--- config.mk ---
export PLATFORM = asap7
export DESIGN_NAME = dvi_video_controller
export DESIGN_NICKNAME = d
export VERILOG_FILES = /design/src/rtl/dvi_video_controller.sv
export SDC_FILE = /design/constraint.sdc
export NUM_CORES = 1
export LEC_CHECK = 0
export BUFFER_PORTS_ARGS = -buffer_cell BUFx2_ASAP7_75t_R
export CORE_MARGIN = 1
export CORE_UTILIZATION = 54
export CORNER = WC
export DETAILED_ROUTE_END_ITERATION = 10
export PLACE_DENSITY = 0.8
export SLEW_MARGIN = 20
export SYNTH_ARGS = -nofsm -noshare
export SYNTH_HDL_FRONTEND = slang
export SYNTH_SLANG_ARGS = --single-unit
--- constraint.sdc ---
# times in ps, capacitances in fF
create_clock -name clk -period 650 [get_ports clk]
set_clock_uncertainty 15 [all_clocks]
set_input_delay 65 -clock clk [delete_from_list [all_inputs] [get_ports clk]]
set_output_delay 65 -clock clk [all_outputs]
set_load 1 [all_outputs]
--- src/rtl/dvi_video_controller.sv ---
// DVI video controller: raster timing generation, 15-bit RGB pixel intake and
// packing into two 12-bit half-words for an external DDR output register.
module dvi_video_controller #(
  parameter int HORI_FRONT_PORCH  = 24,
  parameter int HORI_SYNC_PULSE   = 136,
  parameter int HORI_BACK_PORCH   = 160,
  parameter int HORI_VISIBLE_AREA = 1024,
  parameter int VERT_FRONT_PORCH  = 3,
  parameter int VERT_SYNC_PULSE   = 6,
  parameter int VERT_BACK_PORCH   = 29,
  parameter int VERT_VISIBLE_AREA = 768,
  parameter int SYNC_POLARITY     = 0
) (
  input  logic        clk,
  input  logic        rst,
  input  logic [4:0]  pixel_r,
  input  logic [4:0]  pixel_g,
  input  logic [4:0]  pixel_b,
  input  logic        pixel_valid,
  output logic        pixel_ready,
  output logic [11:0] dvi_data_b,
  output logic [11:0] dvi_data_a,
  output logic        dvi_de,
  output logic        dvi_h,
  output logic        dvi_v,
  output logic        frame_start,
  output logic        underflow
);

  localparam int HW  = HORI_FRONT_PORCH + HORI_SYNC_PULSE + HORI_BACK_PORCH + HORI_VISIBLE_AREA;
  localparam int VW  = VERT_FRONT_PORCH + VERT_SYNC_PULSE + VERT_BACK_PORCH + VERT_VISIBLE_AREA;
  localparam int HCW = (HW > 1) ? $clog2(HW) : 1;
  localparam int VCW = (VW > 1) ? $clog2(VW) : 1;

  // Region boundaries, pre-sized to the counter widths.
  localparam logic [HCW-1:0] H_LAST      = HCW'(HW - 1);
  localparam logic [HCW-1:0] H_SYNC_END  = HCW'(HORI_SYNC_PULSE);
  localparam logic [HCW-1:0] H_ACT_START = HCW'(HORI_SYNC_PULSE + HORI_BACK_PORCH);
  localparam logic [HCW-1:0] H_ACT_END   = HCW'(HORI_SYNC_PULSE + HORI_BACK_PORCH
                                                + HORI_VISIBLE_AREA);
  localparam logic [VCW-1:0] V_LAST       = VCW'(VW - 1);
  localparam logic [VCW-1:0] V_VIS_END    = VCW'(VERT_VISIBLE_AREA);
  localparam logic [VCW-1:0] V_SYNC_START = VCW'(VERT_VISIBLE_AREA + VERT_FRONT_PORCH);
  localparam logic [VCW-1:0] V_SYNC_END   = VCW'(VERT_VISIBLE_AREA + VERT_FRONT_PORCH
                                                 + VERT_SYNC_PULSE);
  localparam logic SYNC_ON = (SYNC_POLARITY != 0);

  logic [HCW-1:0] hc_q, hc_d;
  logic [VCW-1:0] vc_q, vc_d;

  logic        de_q, de_d;
  logic        h_q, h_d;
  logic        v_q, v_d;
  logic        fs_q, fs_d;
  logic        uf_q, uf_d;
  logic [11:0] data_b_q, data_b_d;
  logic [11:0] data_a_q, data_a_d;

  logic v_visible, h_sync_zone, h_active;
  logic hsync_int, vsync_int, de_int;

  // Raster decode: hsync only on visible lines, vsync for whole lines, DE in
  // the active window of visible lines; the three are mutually exclusive.
  assign v_visible   = (vc_q < V_VIS_END);
  assign h_sync_zone = (hc_q < H_SYNC_END);
  assign h_active    = (hc_q >= H_ACT_START) && (hc_q < H_ACT_END);
  assign hsync_int   = v_visible && h_sync_zone;
  assign vsync_int   = (vc_q >= V_SYNC_START) && (vc_q < V_SYNC_END);
  assign de_int      = v_visible && h_active;

  // A pixel is taken whenever DE is active; nothing is taken during reset.
  assign pixel_ready = de_int && !rst;

  // Counter advance: hc wraps each line, vc steps only on the hc wrap.
  always_comb begin
    // NOTE: every signal driven here gets a default first, so no path can leave it unassigned and infer a latch.
    hc_d = hc_q + 1'b1;
    vc_d = vc_q;
    if (hc_q == H_LAST) begin
      hc_d = '0;
      vc_d = (vc_q == V_LAST) ? '0 : vc_q + 1'b1;
    end
  end

  // Output stage next-state: sync levels, packed pixel data, sticky underflow.
  always_comb begin
    de_d     = de_int;
    h_d      = hsync_int ? SYNC_ON : ~SYNC_ON;
    v_d      = vsync_int ? SYNC_ON : ~SYNC_ON;
    fs_d     = (hc_q == '0) && (vc_q == '0);
    uf_d     = uf_q | (de_int & ~pixel_valid);
    data_b_d = '0;
    data_a_d = '0;
    if (de_int && pixel_valid) begin
      data_b_d = {1'b0, pixel_r, pixel_g[4:3], 4'b0000};
      data_a_d = {pixel_g[2:0], pixel_b, 4'b0000};
    end
  end

  // State and output registers; reset parks the raster on the first front-porch line.
  always_ff @(posedge clk) begin
    // NOTE: non-blocking assignments make every register sample pre-edge values, independent of statement order.
    if (rst) begin
      hc_q     <= '0;
      vc_q     <= V_VIS_END;
      de_q     <= 1'b0;
      h_q      <= ~SYNC_ON;
      v_q      <= ~SYNC_ON;
      fs_q     <= 1'b0;
      uf_q     <= 1'b0;
      data_b_q <= '0;
      data_a_q <= '0;
    end else begin
      hc_q     <= hc_d;
      vc_q     <= vc_d;
      de_q     <= de_d;
      h_q      <= h_d;
      v_q      <= v_d;
      fs_q     <= fs_d;
      uf_q     <= uf_d;
      data_b_q <= data_b_d;
      data_a_q <= data_a_d;
    end
  end

  assign dvi_de      = de_q;
  assign dvi_h       = h_q;
  assign dvi_v       = v_q;
  assign frame_start = fs_q;
  assign underflow   = uf_q;
  assign dvi_data_b  = data_b_q;
  assign dvi_data_a  = data_a_q;

endmodule

==> run_results.csv, run 1 <==
group,metric,value,unit
floorplanning,start_util,55.4,%
finish,n_antenna_cell,0,
placement,place_inst,277,
power_and_ir_drop,p_comb_share,5.2,%
global_route,grt-ovfl-total,0,
synth,synth_warnings,1,
synth,ys_top_cells_by_count,"41 x DFFHQNx1, 30 x INVx1, 29 x AND3x1",
clocking,h-tree-depth,2,
power_and_ir_drop,total_power,0.105,mW
placement,gp_congestion,0.498,
synth,synth_top_flop_cell,"DFFHQNx1",
synth,synth_area,25.7,µm²
floorplanning,io_pins,48,
finish,fill_cells,231,
global_route,grt_max_degree,18,
routing,routed_wl,450,µm
synth,netlist.area_leader.share,46.6,%
global_route,grt_pass1_vias,1651,
timing,finalMaxSlewViolations,0,
power_and_ir_drop,power_frac_clock,38.0,%
synth,yosys.cell_types.count,28,
routing,first_pass_iters,3,
floorplanning,die_height,8.89,µm
setup_path,worstSetupStartpointType,"flop",
timing,max_freq,1750,MHz
finish,final_cells,302,
clocking,post-cts-setup-buffers,0,
timing,tightest_slew,179,ps
finish,area_delta_synth_final,21.6,%
routing,dr_wl_m4,47,µm
timing,relSlewSlack,44.1,%
clocking,cts_buffer_depth,2,
hold_path,hold_class,"in -> reg",
power_and_ir_drop,switching_power,0.0228,mW
setup_path,critPathMaxFanout,17,
timing,hold_violations,0,
synth,ys_ff_latch,41,
clocking,ctsRootBufferMaster,"BUFx2",
power_and_ir_drop,peakVddDrop,0.000879,V
routing,drc,0,
finish,drive_above_1_share,36.1,%
clocking,worstSkewPairLatency,83,ps
hold_path,whs_path_depth,3,
synth,ys_seq_area_share,46.6,%
clocking,cts_tree,"done",
floorplanning,fp.dieArea,79.1,µm²
timing,rsz0062_at_grt,"false",
global_route,grt_first_pass_wirelength,738,µm
global_route,grt_use_total,7.33,%
setup_path,worstPathArrival,491,ps
synth,synth_most_common_cell,"DFFHQNx1",
flow_run,cap_violations,0,
synth,synth_largest_area_cell,"DFFHQNx1",
routing,route.m3.wl,204,µm
clocking,cts-resized-gates,0,
timing,setup_violations,0,
setup_path,worstPathRequired,570,ps
synth,synthTopCellsByArea,"DFFHQNx1 47%, AND3x1 9.9%, INVx1 5.1%",
setup_path,crit_path_end_kind,"output pin",
power_and_ir_drop,p_sw_share,21.8,%
synth,synth_cells,196,
outcome,status,"complete, no violations",
timing,tns,0,ps
setup_path,r2r_slack,148,ps
floorplanning,num_rows,25,
power_and_ir_drop,p_per_area,3350,nW/µm²
power_and_ir_drop,p_int,0.0813,mW
routing,route.layer.m2.wl,183,µm
routing,highest_layer,"M5",
floorplanning,core_region_area,46.3,µm²
timing,fin_crit_sh,87.9,%
timing,period_needed,571,ps
clocking,cts_made_buffers,5,
routing,drt_iter0_drc,71,
synth,syn_area_per_cell,0.131,µm²
finish,final_util,67.4,%
power_and_ir_drop,leakage,403,nW
clocking,cts_sinks,41,
finish,final_net_count,269,
synth,async_flop_share,0,%
clocking,clk_pin_slew_worst_paths,63,ps
placement,io_buffers,38,
routing,vias,1810,
timing,hold_slack,7.31,ps
floorplanning,die_w,8.89,µm
routing,avgViaCountPerCell,5.99,
routing,avgRoutedWirePerCell,1.49,µm
power_and_ir_drop,seqPwrFrac,56.8,%
setup_path,crit_type,"reg -> out",
routing,ant_nets,0,
clocking,cts_hold_buf,16,
placement,dp_hpwl,311,µm
setup_path,worstRegToRegCells,5,
## routing by layer
layer | GRT usage [%] | up-vias
M1 | - | 751
M2 | 16.1 | 944
M3 | 13.8 | 96
M4 | 3.49 | 19
M5 | 2.60 | 0
M6 | 0 | 0
M7 | 0 | -
## worst max-delay path, stage by stage, from the launching register on
cell and delay [ps]:
DFFHQNx1 119, AO21x1 50, AND5x1 41, INVx1 14, AND5x1 122, BUFx2 61
## logic make-up (layout without fill, tap and decap cells)
| logic type | Yosys count | count (layout) | share of synthesized area [%] |
|---|---|---|---|
| simple gates | 86 | 86 | 31.6 |
| buf+inv | 45 | 93 | 9.94 |
| flops | 41 | 41 | 46.6 |
| compound gates | 17 | 17 | 7.90 |
| xor+xnor | 6 | 6 | 3.75 |
| other cells | 1 | 9 | 0.170 |
## power groups by stage
stage | combinational (mW) | sequential, mW | clock (mW)
2_1_floorplan | 0.00315 | 0.0619 | 0
3_3_place_gp | 0.00395 | 0.0619 | 0
3_5_place_dp | 0.00397 | 0.0619 | 0
4_1_cts | 0.00528 | 0.0594 | 0.0404
5_1_grt | 0.00567 | 0.0595 | 0.0419
6_report | 0.00539 | 0.0594 | 0.0397
## cell type report
type	instances	area, µm²	area share [%]
Sequential cell	41	12.0	38.3
Multi-Input combinational cell	109	11.1	35.6
Timing Repair Buffer	55	4.01	12.8
Tap cell	50	1.46	4.67
Inverter	30	1.31	4.20
Clock buffer	6	0.802	2.57
Tie cell	9	0.394	1.26
Clock inverter	2	0.175	0.560
## placed cells by master, fill, tap and decap left out, drive strengths merged, types with 2 or more instances in the layout
cell type	instances
OR5	2
AND4	7
OR2	7
AND5	5
NOR2	4
OR3	8
AND2	7
AND3	29
AO21	4
TIELO	9
OAI21	5
AOI21	3
OR4	7
BUF	61
DFFHQN	41
INV	32
NAND2	10
OA211	2
XOR2	5
## metrics by stage
stage	setup WS, ps	cell area, µm²
finish	78.8	31.2
global route	58.5	31.2
CTS	76.7	31.1
detailed placement	163	29.0
floorplan	174	26.0
global placement	168	29.0
## registers in the layout, summed over array words and instances (netlist names)
name,flops
dvi_h,1
frame_start,1
hc_q,11
underflow,1
vc_q,10
dvi_data_a,8
dvi_data_b,7
dvi_de,1
dvi_v,1
## final timing paths
| path | from | to |
|---|---|---|
| max | hc_q[4]$_SDFF_PP0_ | pixel_ready |
| min | rst | vc_q[1]$_SDFFE_PP0P_ |
| max reg2reg | hc_q[0]$_SDFF_PP0_ | vc_q[7]$_SDFFE_PP0P_ |
| min reg2reg | underflow$_SDFF_PP0_ | underflow$_SDFF_PP0_ |
No activity file was read; power rests on OpenSTA's default activity.
==> run 2: changes to the inputs <==
--- a/config.mk
+++ b/config.mk
@@ -9,6 +9,6 @@
 export CORE_MARGIN = 1
-export CORE_UTILIZATION = 54
+export CORE_UTILIZATION = 48
 export CORNER = WC
 export DETAILED_ROUTE_END_ITERATION = 10
-export PLACE_DENSITY = 0.8
+export PLACE_DENSITY = 0.75
 export SLEW_MARGIN = 20
==> constraint.sdc (replaced) <==
# times in ps, capacitances in fF
create_clock -name clk -period 521 [get_ports clk]
set_clock_uncertainty 15 [all_clocks]
set_input_delay 52.1 -clock clk [delete_from_list [all_inputs] [get_ports clk]]
set_output_delay 52.1 -clock clk [all_outputs]
set_load 5 [all_outputs]
==> run 2 against run 1 <==
Sequential cell count did not move; clock power fell by 12%; final area is 3.3% higher; largest power group unchanged; highest routed layer unchanged; largest cell class unchanged.
==> run_results.csv, run 2 (synthesis results as in run 1) <==
group,metric,value,unit
outcome,status,"complete, no violations",
power_and_ir_drop,p_int,0.0907,mW
finish,multi_input_area,11.1,µm²
finish,layout_commonest_cell,"BUFx2",
setup_path,critPathMaxFanout,7,
placement,gp_congestion,0.494,
timing,hold_slack,4.03,ps
power_and_ir_drop,p_comb_share,8.6,%
routing,routed_wl,462,µm
global_route,grt_first_pass_wirelength,790,µm
timing,setup_violations,0,
flow_run,cap_violations,0,
routing,avgViaCountPerCell,5.74,
routing,first_pass_iters,4,
timing,rsz0062_at_grt,"false",
power_and_ir_drop,leakage,413,nW
global_route,grt_max_degree,18,
setup_path,worstPathRequired,454,ps
floorplanning,io_pins,48,
power_and_ir_drop,p_sw_share,23.5,%
clocking,cts_tree,"done",
finish,largest_register_ffs,11,
timing,relSlewSlack,45.3,%
floorplanning,start_util,50.5,%
finish,final_net_count,287,
finish,regMostFlops,"hc_q",
timing,tns,0,ps
setup_path,worstPathArrival,421,ps
timing,period_needed,488,ps
timing,tightest_slew,175,ps
finish,regArea,12.0,µm²
placement,io_buffers,38,
routing,ant_nets,0,
floorplanning,core_region_area,50.8,µm²
placement,dp_hpwl,324,µm
power_and_ir_drop,total_power,0.119,mW
clocking,post-cts-setup-buffers,0,
timing,max_freq,2050,MHz
clocking,cts_buffer_depth,2,
finish,fill_cells,280,
floorplanning,die_w,9.31,µm
global_route,grt_use_total,6.95,%
finish,most-common-layout-cells,"79 x BUFx2, 41 x DFFHQNx1, 30 x INVx1",
setup_path,crit_type,"reg -> out",
setup_path,crit_path_end_kind,"output pin",
floorplanning,fp.dieArea,86.7,µm²
setup_path,worstSetupStartpointType,"flop",
clocking,ctsRootBufferMaster,"BUFx2",
floorplanning,num_rows,26,
finish,drive_above_1_share,40.4,%
clocking,h-tree-depth,2,
timing,hold_violations,0,
global_route,grt_pass1_vias,1763,
power_and_ir_drop,p_per_area,3690,nW/µm²
finish,area_delta_synth_final,25.6,%
clocking,worstSkewPairLatency,79,ps
timing,finalMaxSlewViolations,0,
power_and_ir_drop,power_frac_clock,29.5,%
routing,drt_iter0_drc,36,
power_and_ir_drop,peakVddDrop,0.00122,V
timing,fin_crit_sh,93.7,%
routing,route.layer.m2.wl,194,µm
power_and_ir_drop,seqPwrFrac,61.9,%
global_route,grt-ovfl-total,0,
finish,n_antenna_cell,0,
routing,dr_wl_m4,43,µm
clocking,cts_sinks,41,
clocking,cts_made_buffers,5,
routing,vias,1848,
routing,drc,0,
floorplanning,die_height,9.31,µm
hold_path,hold_class,"in -> reg",
routing,avgRoutedWirePerCell,1.43,µm
routing,route.m3.wl,211,µm
clocking,clk_pin_slew_worst_paths,56,ps
power_and_ir_drop,switching_power,0.0279,mW
==> run 2: path summary, 6_finish.rpt <==
kind | start | end | slack, ps | depth (start not counted)
max | hc_q[7]$_SDFF_PP0_ | pixel_ready | 33 | 5
min | rst | vc_q[1]$_SDFFE_PP0P_ | 4 | 3
max reg2reg | hc_q[3]$_SDFF_PP0_ | vc_q[7]$_SDFFE_PP0P_ | 34 | 5
min reg2reg | underflow$_SDFF_PP0_ | underflow$_SDFF_PP0_ | 85 | 2
==> run 2: layout make-up <==
type | count | share of cell area, %
Sequential cell | 41 | 37.1
Inverter | 30 | 4.07
Clock buffer | 7 | 1.72
Tap cell | 52 | 4.70
Multi-Input combinational cell | 109 | 34.5
Tie cell | 9 | 1.22
Clock inverter | 1 | 0.226
Timing Repair Buffer | 73 | 16.5
==> run 2: what timing repair did <==
item / CTS / global route
gates resized for setup: 0 / 0
endpoints found under the hold margin: 17 / 11
hold buffers: 31 / 1
==> run 2: through the flow <==
stage                     cell area (µm²)  std cells  worst slack (ps)  util (%)
after floorplan                      26.0        204              45.2         -
after global placement               29.3        282              48.9      57.6
after detailed placement             29.3        282              45.6      57.6
after CTS                            32.2        321              32.0      63.3
after global routing                 32.2        322              11.8      63.5
final                                32.2        322              32.7      63.5
==> run 2: critical path: stages (launching register included) <==
cell and delay [ps]:
DFFHQNx1 124, NAND2x1 42, OR3x1 33, AO21x1 26
AND5x1 65, BUFx2 51
==> run 2: power groups by stage <==
stage / registers, mW / clock network (mW) / logic, mW
final: 0.0737 / 0.0351 / 0.0102
after global routing: 0.0738 / 0.0381 / 0.0107
after CTS: 0.0737 / 0.0357 / 0.0101
after detailed placement: 0.0769 / 0 / 0.00698
after global placement: 0.0769 / 0 / 0.00693
after floorplan: 0.0772 / 0 / 0.00528
==> run 2: metal layers <==
metal	share of wire, %	up-vias	global-route usage (%)
M1	-	787	-
M3	46	90	12.8
M4	9.3	15	2.77
M5	2.8	0	2.10
M6	0	0	0
M7	0	-	0
M2	42	956	16.4
==> run 3: changes to the inputs <==
Clock period 521 ps to 435 ps, I/O delays scaled along.
==> run 3 against run 2 <==
The flow now finishes with violations (setup timing); final cell count rose by 8.7%; hold slack improved by 10 ps; sequential cell count did not move; total power rose by 23%; critical path type unchanged.
==> run_results.csv, run 3 (synthesis results as in run 1) <==
group,metric,value,unit
outcome,status,"complete, but fails checks",
outcome,violations,"setup timing",
floorplanning,start_util,50.5,%
setup_path,worstPathRequired,377,ps
setup_path,crit_path_end_kind,"output pin",
routing,dr_wl_m4,49,µm
floorplanning,io_pins,48,
placement,gp_congestion,0.495,
clocking,ctsRootBufferMaster,"BUFx2",
power_and_ir_drop,peakVddDrop,0.00135,V
setup_path,rr_endpoint,"vc_q[2]$_SDFFE_PP0P_",
hold_path,hold_class,"in -> reg",
setup_path,crit_type,"reg -> out",
timing,period_needed,438,ps
clocking,cts_buffer_depth,2,
global_route,grt_first_pass_wirelength,866,µm
setup_path,critPathCapture,"pixel_ready",
floorplanning,core_region_area,50.8,µm²
flow_run,cap_violations,0,
timing,setup_violations,1,
setup_path,worstRegToRegCells,6,
routing,route.layer.m2.wl,216,µm
global_route,grt_use_total,7.80,%
setup_path,worstSetupStartpointType,"flop",
timing,finalMaxSlewViolations,0,
clocking,worstSkewPairLatency,81,ps
finish,area_delta_synth_final,35.3,%
floorplanning,die_height,9.31,µm
setup_path,crit_path_start,"hc_q[7]$_SDFF_PP0_",
setup_path,critPathMaxFanout,5,
timing,fin_ws,-3.28,ps
finish,final_area,34.7,µm²
routing,route.m3.wl,237,µm
floorplanning,fp.dieArea,86.7,µm²
setup_path,worstPathArrival,380,ps
routing,vias,2012,
finish,final_util,68.4,%
finish,n_antenna_cell,0,
hold_path,hp-start,"pixel_g[1]",
timing,tightest_slew,88.6,ps
routing,avgRoutedWirePerCell,1.49,µm
power_and_ir_drop,total_power,0.146,mW
clocking,cts_made_buffers,5,
finish,regMostFlops,"hc_q",
setup_path,r2r_slack,6,ps
routing,ant_nets,0,
clocking,cts_tree,"done",
floorplanning,num_rows,26,
timing,hold_violations,0,
placement,post_dp_cell_area,30.7,µm²
timing,max_freq,2280,MHz
timing,rsz0062_at_grt,"true",
placement,dp_hpwl,345,µm
floorplanning,die_w,9.31,µm
power_and_ir_drop,p_per_area,4200,nW/µm²
global_route,grt_max_degree,17,
routing,highest_layer,"M5",
placement,io_buffers,38,
global_route,grt_pass1_vias,1889,
timing,relSlewSlack,72.3,%
placement,place_inst,301,
clocking,clk_pin_slew_worst_paths,56,ps
routing,drt_iter0_drc,32,
timing,fin_crit_sh,101,%
finish,final_cells,350,
power_and_ir_drop,leakage,474,nW
finish,drive_above_1_share,46.6,%
setup_path,r2r-start,"hc_q[3]$_SDFF_PP0_",
finish,most-common-layout-cells,"101 x BUFx2, 41 x DFFHQNx1, 29 x INVx1, 29 x AND3x1, 10 x NAND2x1",
routing,avgViaCountPerCell,5.75,
finish,largest_register_ffs,11,
clocking,h-tree-depth,2,
routing,routed_wl,520,µm
global_route,grt-ovfl-total,0,
routing,drc,0,
finish,layout_commonest_cell,"BUFx2",
clocking,cts_sinks,41,
finish,final_net_count,316,
routing,first_pass_iters,3,
-- run 3: cell count changes in the layout (fill, tap and decap cells not counted), sizes merged --
cell	delta
BUF	+28
-- run 3: timing repair --
item / in CTS / in global routing
setup endpoints to repair: 1 / 11
pin swaps: 2 / 5
endpoints found under the hold margin: 17 / 2
resized for setup: 5 / 2
hold buffers: 34 / 2
setup buffers: 6 / 0
-- run 3: where the power goes --
| part | switching [mW] | total [mW] | leakage (nW) | internal, mW |
|---|---|---|---|---|
| Combinational | 0.00640 | 0.0130 | 357 | 0.00620 |
| Sequential | 0.000243 | 0.0881 | 107 | 0.0878 |
| Clock | 0.0272 | 0.0448 | 10.0 | 0.0176 |
| Total | 0.0339 | 0.146 | 474 | 0.112 |
-- run 3: stage by stage --
step | hold slack (ps) | TNS (ps) | setup slack [ps]
CTS | -32.3 | -7.15 | -7.15
finish | 14.3 | -3.28 | -3.28
global placement | 58.8 | 0 | 13.3
global route | 7.17 | -46.7 | -23.3
floorplan | 31.4 | -142 | -39.9
detailed placement | 59.3 | 0 | 9.74
-- run 3: critical path: stages (launching register included) --
cell      delay [ps]
DFFHQNx1         109
BUFx3             40
AND5x1            64
INVx2             16
AND5x2            37
BUFx6f            31
-- run 3: area by class of cell --
class | instances | area [µm²]
fill | 254 | 16.1
inverter | 30 | 1.33
clock buffer | 6 | 0.569
clock inverter | 1 | 0.0729
multi-input combinational | 109 | 11.3
tie | 9 | 0.394
tap | 52 | 1.52
timing repair buffer | 102 | 7.61
sequential | 41 | 12.0
-- run 3: layer usage --
layer / global-route usage (%) / up-vias
M1: - / 844
M2: 17.9 / 1038
M3: 14.7 / 112
M4: 2.81 / 18
M5: 2.55 / 0
M6: 0 / 0
M7: 0 / -
-- run 3: how the worst min path moves through the flow --
stage                                endpoint  slack [ps]  depth (start not counted)
global route         dvi_data_a[4]$_SDFF_PP0_           7                          4
CTS                      vc_q[1]$_SDFFE_PP0P_         -32                          2
floorplan           dvi_data_a[11]$_SDFF_PP0_          31                          1
global placement     dvi_data_b[7]$_SDFF_PP0_          59                          2
finish              dvi_data_a[10]$_SDFF_PP0_          14                          4
detailed placement   dvi_data_b[4]$_SDFF_PP0_          59                          2
